--- src/rtl/gray_counter_param.sv ---
// Generic-width up/down loadable Gray-code counter with a registered binary mirror and wrap flag.
// Define GRAY_CNT_SATURATE_EN to saturate at the limits; wrap then flags refused steps.
module gray_counter_param #(
  parameter int unsigned WIDTH     = 4,
  parameter int unsigned RESET_BIN = 0
) (
  input  logic             clk,
  input  logic             rst,
  input  logic             en,
  input  logic             up_dn,
  input  logic             load,
  input  logic [WIDTH-1:0] load_gray,
  output logic [WIDTH-1:0] gray,
  output logic [WIDTH-1:0] bin,
  output logic             wrap
);

  localparam logic [WIDTH-1:0] ResetBin  = WIDTH'(RESET_BIN);
  localparam logic [WIDTH-1:0] ResetGray = ResetBin ^ (ResetBin >> 1);
  localparam logic [WIDTH-1:0] MaxBin    = {WIDTH{1'b1}};

  function automatic logic [WIDTH-1:0] bin_to_gray(input logic [WIDTH-1:0] b);
    return b ^ (b >> 1);
  endfunction

  function automatic logic [WIDTH-1:0] gray_to_bin(input logic [WIDTH-1:0] g);
    logic [WIDTH-1:0] b;
    b[WIDTH-1] = g[WIDTH-1];
    for (int i = WIDTH - 2; i >= 0; i--) begin
      b[i] = b[i+1] ^ g[i];
    end
    return b;
  endfunction

  logic [WIDTH-1:0] bin_q, bin_d;
  logic [WIDTH-1:0] gray_q, gray_d;
  logic             wrap_q, wrap_d;
  logic [WIDTH-1:0] step_bin;
  logic             at_limit;

  // A step at the limit in the current direction is the terminal event.
  assign at_limit = up_dn ? (bin_q == MaxBin) : (bin_q == '0);
  assign step_bin = up_dn ? (bin_q + 1'b1) : (bin_q - 1'b1);

  always_comb begin
    bin_d  = bin_q;
    gray_d = gray_q;
    wrap_d = 1'b0;
    if (load) begin
      bin_d  = gray_to_bin(load_gray);
      gray_d = load_gray;
    end else if (en) begin
`ifdef GRAY_CNT_SATURATE_EN
      if (at_limit) begin
        wrap_d = 1'b1;
      end else begin
        bin_d  = step_bin;
        gray_d = bin_to_gray(step_bin);
      end
`else
      bin_d  = step_bin;
      gray_d = bin_to_gray(step_bin);
      wrap_d = at_limit;
`endif
    end
  end

  always_ff @(posedge clk) begin
    if (rst) begin
      bin_q  <= ResetBin;
      gray_q <= ResetGray;
      wrap_q <= 1'b0;
    end else begin
      bin_q  <= bin_d;
      gray_q <= gray_d;
      wrap_q <= wrap_d;
    end
  end

  assign gray = gray_q;
  assign bin  = bin_q;
  assign wrap = wrap_q;

endmodule

--- config.mk ---
export PLATFORM = asap7
export DESIGN_NAME = gray_counter_param
export DESIGN_NICKNAME = d
export VERILOG_FILES = /design/src/rtl/gray_counter_param.sv
export SDC_FILE = /design/constraint.sdc
export NUM_CORES = 1
export LEC_CHECK = 0
export BUFFER_PORTS_ARGS = -buffer_cell BUFx2_ASAP7_75t_R
export CORE_AREA = 1 1 5.1 5.3
export CORNER = TC
export DETAILED_ROUTE_END_ITERATION = 16
export DIE_AREA = 0 0 6.1 6.3
export GPL_ROUTABILITY_DRIVEN = 0
export GPL_TIMING_DRIVEN = 0
export HOLD_SLACK_MARGIN = 15.0
export PLACE_DENSITY = 0.84
export SYNTH_ARGS = -nofsm -noshare
export SYNTH_HDL_FRONTEND = slang
export SYNTH_SLANG_ARGS = --single-unit
--- constraint.sdc ---
# times in ps, capacitances in fF
create_clock -name clk -period 606 [get_ports clk]
set_clock_uncertainty 20 [all_clocks]
set_input_delay 60.6 -clock clk [delete_from_list [all_inputs] [get_ports clk]]
set_output_delay 60.6 -clock clk [all_outputs]
set_load 0.5 [all_outputs]
==> impl_metrics.env, run 1 <==
export IMPL_endpoint_kind="register"
export IMPL_initial_core_util=0.509
export IMPL_synthesis_area_um2=8.35
export IMPL_insertion_delay_ps=38
export IMPL_core_um2=16.4
export IMPL_critPathArrivalTime_ps=304
export IMPL_hold_path_class="in -> reg"
export IMPL_wirelength_um=145
export IMPL_worstPathMaxFanout=4
export IMPL_slowest_stage="DFFHQNx1"
export IMPL_drt_iter0_markers=18
export IMPL_crit_family="compound AO/OA/AOI/OAI gates"
export IMPL_grt_use_total=0.0499
export IMPL_antenna_cells=0
export IMPL_mostFrequentLayoutCell="BUFx2"
export IMPL_avgSynthCellArea_um2=0.121
export IMPL_io_buffers=16
export IMPL_ant_nets=0
export IMPL_die_h_um=6.30
export IMPL_slowest_delay_ps=64
export IMPL_vias_per_cell=5.29
export IMPL_cts_buffers=3
export IMPL_ys_seq_area_frac=0.279
export IMPL_cp_required_ps=619
export IMPL_hpwl_um=122
export IMPL_cts_root_buf="BUFx2"
export IMPL_worstMarginPinSlew_ps=70.0
export IMPL_power_w=0.0000478
export IMPL_n_fill_cell=103
export IMPL_htreeDepth=1
export IMPL_cts_setup_buffers=0
export IMPL_cts_sinks=8
export IMPL_hold_viol=0
export IMPL_rsz0062_at_grt="false"
export IMPL_ir_drop_v=0.000986
export IMPL_area_growth_pct=27.1
export IMPL_fin_setup_tns_ps=0
export IMPL_path_cells="INVx2, FAx1, XNOR2x1, XNOR2x2, OA211x2, AO221x2"
export IMPL_slew_headroom=0.781
export IMPL_grt_pass1_vias=647
export IMPL_worstSetupPathType="reg -> reg"
export IMPL_ys_ff_latch=8
export IMPL_final_nets=100
export IMPL_fin_crit_ps=291
export IMPL_fp_row_count=15
export IMPL_syn_inst=69
export IMPL_drive_above_1_share=0.489
export IMPL_drt_pass1_iterations=2
export IMPL_syn_num_nets=79
export IMPL_drc=0
export IMPL_die_x_um=6.10
export IMPL_max_freq_mhz=3440
export IMPL_powerDensity_nw_per_um2=4510
export IMPL_grt_max_degree=11
export IMPL_die_area_um2=38.4
export IMPL_cts_tree="built"
export IMPL_hold_ws_ps=30.5
export IMPL_status="finished, final reports clean"
export IMPL_cp_num_buf_inv=1
export IMPL_synth_warnings=1
export IMPL_slew_viol_final=0
export IMPL_cts_buffer_depth=2
export IMPL_io_pins=18
export IMPL_grt_pass1_wl_um=241
export IMPL_cts_hold_buf=0
export IMPL_layout_common_cells="BUFx2 (21), INVx1 (8), DFFHQNx1 (8)"
export IMPL_p_leak_nw=7.99
export IMPL_ys_types=27
export IMPL_ctsResizeCount=0
export IMPL_start_kind="register"
export IMPL_dpl_worst_slack_ps=306
export IMPL_grt_overflow=0
export IMPL_setup_ws_ps=315
export IMPL_drv_cap=0
export IMPL_clk_pin_slew_ps=17
export IMPL_setup_viol=0
export IMPL_min_period_over_period=0.480
export IMPL_dr_total_vias=624
export IMPL_wl_per_cell_um=1.23
## worst paths after layout
kind / slack [ps] / start / endpoint / cells after the start
setup reg to reg: 315 / bin[0] / gray[2] / 6
hold reg to reg: 57 / bin[3] / wrap / 2
hold / removal: 30 / load_gray[3] / bin[3] / 2
setup / recovery: 315 / bin[0] / gray[2] / 6
## kinds of logic (layout without fill, tap and decap cells)
| family | count (synthesis) | in the layout | synth area share |
|---|---|---|---|
| AOI/OAI and AO/OA | 15 | 15 | 0.204 |
| and+or+nand+nor | 23 | 23 | 0.269 |
| buffers and inverters | 16 | 35 | 0.106 |
| xor gates and xnor gates | 6 | 6 | 0.117 |
| DFF | 8 | 8 | 0.279 |
| adders and majority gates | 1 | 1 | 0.0244 |
## power by group
group          switching (W)  internal (W)
Clock             0.00000555    0.00000508
Combinational     0.00000803     0.0000101
Sequential        0.00000143     0.0000177
Total              0.0000150     0.0000328
## synth_stat cells
cell,n,area [um2]
AND2x2,1,0.0875
INVx3,1,0.0729
NAND3x1,1,0.160
INVx2,4,0.233
AOI21x1,1,0.117
BUFx2,2,0.146
AND3x1,1,0.0875
DFFHQNx1,8,2.33
NAND2x1,4,0.350
OR3x1,5,0.437
BUFx3,1,0.0875
XNOR2x1,1,0.175
XNOR2x2,2,0.321
AO32x1,1,0.117
NOR3x1,1,0.160
NOR2x1,6,0.525
AO22x1,3,0.394
INVx1,8,0.350
AND5x1,1,0.117
AO221x2,1,0.160
FAx1,1,0.204
AO21x1,3,0.262
AND4x2,2,0.233
XOR2x2,3,0.481
OA211x2,3,0.350
OA21x2,3,0.306
OR2x2,1,0.0875
## per-stage QoR
step,cell area (um2),utilization,std cells
floorplan,8.35,-,69
global placement,10.4,0.634,115
detailed placement,10.4,0.634,115
CTS,10.6,0.647,118
global route,10.6,0.647,118
finish,10.6,0.647,118
## routing by layer
metal	track usage	share of wire	wire length, um	vias up
M1	-	-	-	265
M2	0.0938	0.37	54	316
M3	0.0903	0.44	64	29
M4	0.0264	0.10	15	14
M5	0.0370	0.076	11	0
M6	0	0	0	0
M7	0	0	0	-
## flip-flops by register name, indices dropped and copies added (netlist names)
register,count
gray,3
bin,4
wrap,1
## area by class of cell
cell class,instances,area [um2],area share
Multi-Input combinational cell,45,5.13,0.484
Tap cell,30,0.875,0.0824
Clock buffer,3,0.219,0.0206
Sequential cell,8,2.33,0.220
Buffer,3,0.233,0.0220
Inverter,13,0.656,0.0618
Timing Repair Buffer,16,1.17,0.110
(Power assumes the default switching activity.)
==> inputs of run 2 (changes only) <==
--- a/config.mk
+++ b/config.mk
@@ -6,14 +6,13 @@
 export NUM_CORES = 1
 export LEC_CHECK = 0
 export BUFFER_PORTS_ARGS = -buffer_cell BUFx2_ASAP7_75t_R
-export CORE_AREA = 1 1 5.1 5.3
+export CORE_UTILIZATION = 51
 export CORNER = TC
 export DETAILED_ROUTE_END_ITERATION = 16
-export DIE_AREA = 0 0 6.1 6.3
 export GPL_ROUTABILITY_DRIVEN = 0
 export GPL_TIMING_DRIVEN = 0
 export HOLD_SLACK_MARGIN = 15.0
-export PLACE_DENSITY = 0.84
+export PLACE_DENSITY = 0.85
 export SYNTH_ARGS = -nofsm -noshare
 export SYNTH_HDL_FRONTEND = slang
 export SYNTH_SLANG_ARGS = --single-unit
==> constraint.sdc (replaced) <==
# times in ps, capacitances in fF
create_clock -name clk -period 290 [get_ports clk]
set_clock_uncertainty 20 [all_clocks]
set_input_delay 29 -clock clk [delete_from_list [all_inputs] [get_ports clk]]
set_output_delay 29 -clock clk [all_outputs]
set_load 0.5 [all_outputs]
==> impl_metrics.env, run 2 (synthesized netlist as in run 1, its figures left out) <==
export IMPL_dpl_cell_count=113
export IMPL_ir_drop_v=0.00190
export IMPL_worstMarginPinSlew_ps=68.0
export IMPL_wirelength_um=157
export IMPL_io_pins=18
export IMPL_slew_viol_final=0
export IMPL_initial_core_util=0.553
export IMPL_cts_buffers=3
export IMPL_endpoint_kind="register"
export IMPL_vias_per_cell=5.48
export IMPL_final_nets=108
export IMPL_clk_pin_slew_ps=16
export IMPL_grt_pass1_wl_um=271
export IMPL_timing_rr_start="bin[1]"
export IMPL_r2r_end="gray[2]"
export IMPL_drt_iter0_markers=24
export IMPL_drt_pass1_iterations=2
export IMPL_htreeDepth=1
export IMPL_setup_viol=0
export IMPL_critPathArrivalTime_ps=301
export IMPL_hold_viol=0
export IMPL_hpwl_um=121
export IMPL_fp_row_count=14
export IMPL_ant_nets=0
export IMPL_cts_root_buf="BUFx2"
export IMPL_powerDensity_nw_per_um2=9170
export IMPL_slew_headroom=0.787
export IMPL_hold_path_class="in -> reg"
export IMPL_io_buffers=16
export IMPL_die_area_um2=36.6
export IMPL_die_x_um=6.05
export IMPL_grt_max_degree=11
export IMPL_area_growth_pct=33.5
export IMPL_rsz0062_at_grt="true"
export IMPL_dr_total_vias=680
export IMPL_status="finished, final reports clean"
export IMPL_power_w=0.000102
export IMPL_grt_use_total=0.0613
export IMPL_p_leak_nw=8.60
export IMPL_largest_reg_flops=4
export IMPL_cts_sinks=8
export IMPL_cts_buffer_depth=2
export IMPL_drv_cap=0
export IMPL_drc=0
export IMPL_grt_pass1_vias=679
export IMPL_final_cell_area_um2=11.2
export IMPL_cts_tree="built"
export IMPL_fin_crit_ps=287
export IMPL_layout_common_cells="BUFx2 (28), INVx1 (8), DFFHQNx1 (8)"
export IMPL_hold_end="bin[0]"
export IMPL_drive_above_1_share=0.531
export IMPL_worstPathMaxFanout=4
export IMPL_final_cell_count_no_fill=124
export IMPL_wl_per_cell_um=1.27
export IMPL_mostFrequentLayoutCell="BUFx2"
export IMPL_fin_setup_tns_ps=0
export IMPL_n_fill_cell=84
export IMPL_r2r_cells=6
export IMPL_ff2ff_setup_slack_ps=3
export IMPL_worstSetupPathType="reg -> reg"
export IMPL_core_um2=15.1
export IMPL_max_freq_mhz=3480
export IMPL_start_kind="register"
export IMPL_post_route_util=0.738
export IMPL_placed_area_um2=10.3
export IMPL_antenna_cells=0
export IMPL_hold_depth=4
export IMPL_min_period_over_period=0.991
export IMPL_insertion_delay_ps=38
export IMPL_min_from="load_gray[0]"
export IMPL_ctsResizeCount=0
export IMPL_die_h_um=6.05
export IMPL_grt_overflow=0
export IMPL_cp_required_ps=304
[run 2: critical path: stages (launching register included)]
cell	delay [ps]
DFFHQNx1	64
INVx2	18
FAx1	31
XNOR2x1	29
XNOR2x2	44
OA211x2	41
AO221x2	35
[run 2: power by group]
part	switching (W)	total [W]	leakage [nW]	internal, W
logic	0.0000177	0.0000404	6.59	0.0000227
clock network	0.0000114	0.0000220	0.205	0.0000106
registers	0.00000287	0.0000398	1.81	0.0000370
total	0.0000319	0.000102	8.60	0.0000703
[run 2: how the worst max path moves through the flow]
stage	cells after the start	endpoint	startpoint	slack, ps
3_3_place_gp	6	gray[2]	bin[0]	5
4_1_cts	6	gray[2]	bin[1]	2
2_1_floorplan	6	gray[2]	bin[0]	14
5_1_grt	6	gray[2]	bin[1]	-3
6_report	6	gray[2]	bin[1]	3
3_5_place_dp	6	gray[2]	bin[0]	2
[run 2: what timing repair did]
item,4_1_cts,5_1_grt
pin swaps,0,0
setup buffers,1,0
hold endpoints to repair,6,1
endpoints found under the setup margin,1,1
hold buffers,6,1
[run 2: final cells by class]
| type | instances | area (um2) | share of cell area |
|---|---|---|---|
| multi-input cells | 45 | 5.13 | 0.460 |
| repair buffers | 24 | 1.76 | 0.158 |
| flip-flops and latches | 8 | 2.33 | 0.209 |
| well taps | 28 | 0.816 | 0.0732 |
| plain buffers | 3 | 0.233 | 0.0209 |
| clock buffers | 3 | 0.219 | 0.0196 |
| inverters | 13 | 0.656 | 0.0588 |
[run 2: per-stage QoR]
step | worst slack (ps) | hold WS, ps
final | 2.70 | 20.8
after global routing | -3.25 | 20.8
after CTS | 2.40 | 15.3
after detailed placement | 1.81 | 41.3
after global placement | 4.65 | 41.1
after floorplan | 14.2 | 19.4
[run 2: per-layer routing]
layer	share of wire	routed length [um]	global-route usage	up-vias
M7	0	0	0	-
M6	0	0	0	0
M5	0.051	8	0.0282	0
M4	0.11	17	0.0346	14
M3	0.45	71	0.119	43
M2	0.38	60	0.120	342
M1	-	-	-	281
==> inputs of run 3 (changes only) <==
--- a/config.mk
+++ b/config.mk
@@ -5,14 +5,18 @@
 export SDC_FILE = /design/constraint.sdc
 export NUM_CORES = 1
 export LEC_CHECK = 0
+export ABC_AREA = 1
 export BUFFER_PORTS_ARGS = -buffer_cell BUFx2_ASAP7_75t_R
-export CORE_UTILIZATION = 51
+export CELL_PAD_IN_SITES_DETAIL_PLACEMENT = 1
+export CELL_PAD_IN_SITES_GLOBAL_PLACEMENT = 2
+export CORE_ASPECT_RATIO = 0.8
+export CORE_UTILIZATION = 33
 export CORNER = TC
 export DETAILED_ROUTE_END_ITERATION = 16
 export GPL_ROUTABILITY_DRIVEN = 0
 export GPL_TIMING_DRIVEN = 0
 export HOLD_SLACK_MARGIN = 15.0
-export PLACE_DENSITY = 0.85
+export PLACE_DENSITY = 0.84
 export SYNTH_ARGS = -nofsm -noshare
 export SYNTH_HDL_FRONTEND = slang
 export SYNTH_SLANG_ARGS = --single-unit
==> impl_metrics.env, run 3 <==
export IMPL_status="finished, final reports clean"
export IMPL_final_cell_area_um2=13.3
export IMPL_ys_types=27
export IMPL_grt_pass1_vias=777
export IMPL_synth_warnings=1
export IMPL_die_h_um=6.90
export IMPL_clk_pin_slew_ps=16
export IMPL_wirelength_um=206
export IMPL_insertion_delay_ps=38
export IMPL_fin_crit_ps=275
export IMPL_critPathArrivalTime_ps=283
export IMPL_drive_above_1_share=0.495
export IMPL_ys_ff_latch=8
export IMPL_grt_use_total=0.0491
export IMPL_synthesis_area_um2=9.90
export IMPL_endpoint_kind="register"
export IMPL_drt_pass1_iterations=2
export IMPL_hold_viol=0
export IMPL_vias_per_cell=5.22
export IMPL_worstSetupPathType="reg -> reg"
export IMPL_p_leak_nw=9.98
export IMPL_drt_iter0_markers=5
export IMPL_worstPathMaxFanout=4
export IMPL_min_period_over_period=0.948
export IMPL_slew_viol_final=0
export IMPL_wl_per_cell_um=1.44
export IMPL_hold_path_class="in -> reg"
export IMPL_synth_async_reset_ratio=0
export IMPL_fin_setup_tns_ps=0
export IMPL_fp_row_count=17
export IMPL_yosys_most_used_dff="DFFHQNx1"
export IMPL_powerDensity_nw_per_um2=8630
export IMPL_final_nets=121
export IMPL_htreeDepth=1
export IMPL_synth_top_area_share=0.236
export IMPL_ys_seq_area_frac=0.236
export IMPL_yosysMostFrequentCell="INVx1"
export IMPL_slew_headroom=0.795
export IMPL_placed_area_um2=11.9
export IMPL_largest_reg_flops=4
export IMPL_io_pins=18
export IMPL_cp_required_ps=298
export IMPL_antenna_cells=0
export IMPL_syn_num_nets=87
export IMPL_grt_pass1_wl_um=348
export IMPL_cts_buffers=3
export IMPL_grt_overflow=0
export IMPL_cts_buffer_depth=2
export IMPL_synth_common_cells="INVx1 (10), AOI21x1 (8), DFFHQNx1 (8)"
export IMPL_final_seq_area_um2=2.35
export IMPL_hpwl_um=161
export IMPL_area_growth_pct=33.9
export IMPL_drc=0
export IMPL_worstMarginPinSlew_ps=65.8
export IMPL_die_x_um=8.12
export IMPL_n_fill_cell=200
export IMPL_synthTopCellsByArea="DFFHQNx1 (24%), AOI21x1 (9.4%), OAI21x1 (7.1%)"
export IMPL_rsz0062_at_grt="false"
export IMPL_ant_nets=0
export IMPL_mostFrequentLayoutCell="BUFx2"
export IMPL_io_buffers=14
export IMPL_ff2ff_setup_slack_ps=15
export IMPL_cts_sinks=8
export IMPL_yosysTopAreaCell="DFFHQNx1"
export IMPL_core_um2=27.8
export IMPL_dr_total_vias=746
export IMPL_layout_common_cells="BUFx2 (32), INVx1 (10), AOI21x1 (8)"
export IMPL_die_area_um2=56.0
export IMPL_cts_tree="built"
export IMPL_syn_inst=77
export IMPL_drv_cap=0
export IMPL_setup_viol=0
export IMPL_power_w=0.000114
export IMPL_multi_input_area_um2=6.30
export IMPL_start_kind="register"
export IMPL_avgSynthCellArea_um2=0.129
export IMPL_grt_max_degree=11
export IMPL_max_freq_mhz=3640
export IMPL_cts_root_buf="BUFx2"
export IMPL_initial_core_util=0.357
export IMPL_ir_drop_v=0.00218
## run 3: changes by cell type after synthesis, sizes merged, moves of 2 or more
cell,previous run,this run
NOR2,6,1
AND3,1,3
AOI22,0,2
OAI21,0,6
AOI21,1,8
NAND3,1,3
XOR2,3,5
INV,13,16
OA211,3,0
OR3,5,0
## run 3: per-layer routing
| metal | track usage | wire [um] |
|---|---|---|
| M7 | 0 | 0 |
| M3 | 0.0931 | 94 |
| M4 | 0.0337 | 24 |
| M6 | 0 | 0 |
| M2 | 0.105 | 83 |
| M5 | 0.00846 | 3 |
## run 3: repair_timing
action | 4_1_cts | 5_1_grt
setup buffers | 0 | 1
hold endpoints to repair | 8 | 0
gates resized for setup | 0 | 1
hold buffers | 14 | 0
setup endpoints to repair | 0 | 1
## run 3: cell families after synthesis
| kind of cell | share of synthesized area |
|---|---|
| AO/OA/AOI/OAI | 0.314 |
| buffers and inverters | 0.128 |
| AND/OR/NAND/NOR | 0.183 |
| flip-flops | 0.236 |
| XOR/XNOR | 0.119 |
| adder cells (fa/ha/maj) | 0.0206 |
## run 3: cell type report
class	instances	area share
timing repair buffer	29	0.161
multi-input combinational	49	0.475
sequential	8	0.177
buffer	4	0.0319
inverter	16	0.0638
tap	34	0.0748
clock buffer	3	0.0165
## run 3: critical path, stage by stage, from the launching register on
cell and delay, ps:
DFFHQNx1 67, INVx2 26, FAx1 44, XNOR2x2 49, AOI21x1 15, OAI21x1 12, AOI21x1 13, BUFx2 19
## run 3: worst paths after layout
path | depth (start not counted) | endpoint | from
setup / recovery | 7 | gray[2] | bin[0]
hold / removal | 5 | bin[0] | load_gray[0]
setup reg to reg | 7 | gray[2] | bin[0]
hold reg to reg | 3 | gray[1] | gray[1]
## run 3: power by group
group	switching [W]	internal, W
logic	0.0000271	0.0000244
registers	0.00000341	0.0000367
clock network	0.0000122	0.0000106
## run 3: through the flow
step	util	std cells	hold slack, ps	worst slack [ps]
floorplan	-	77	17.2	32.8
global placement	0.429	125	28.7	17.2
detailed placement	0.429	125	29.2	14.0
CTS	0.474	142	17.2	5.03
global route	0.477	143	17.1	4.48
finish	0.477	143	17.1	15.1
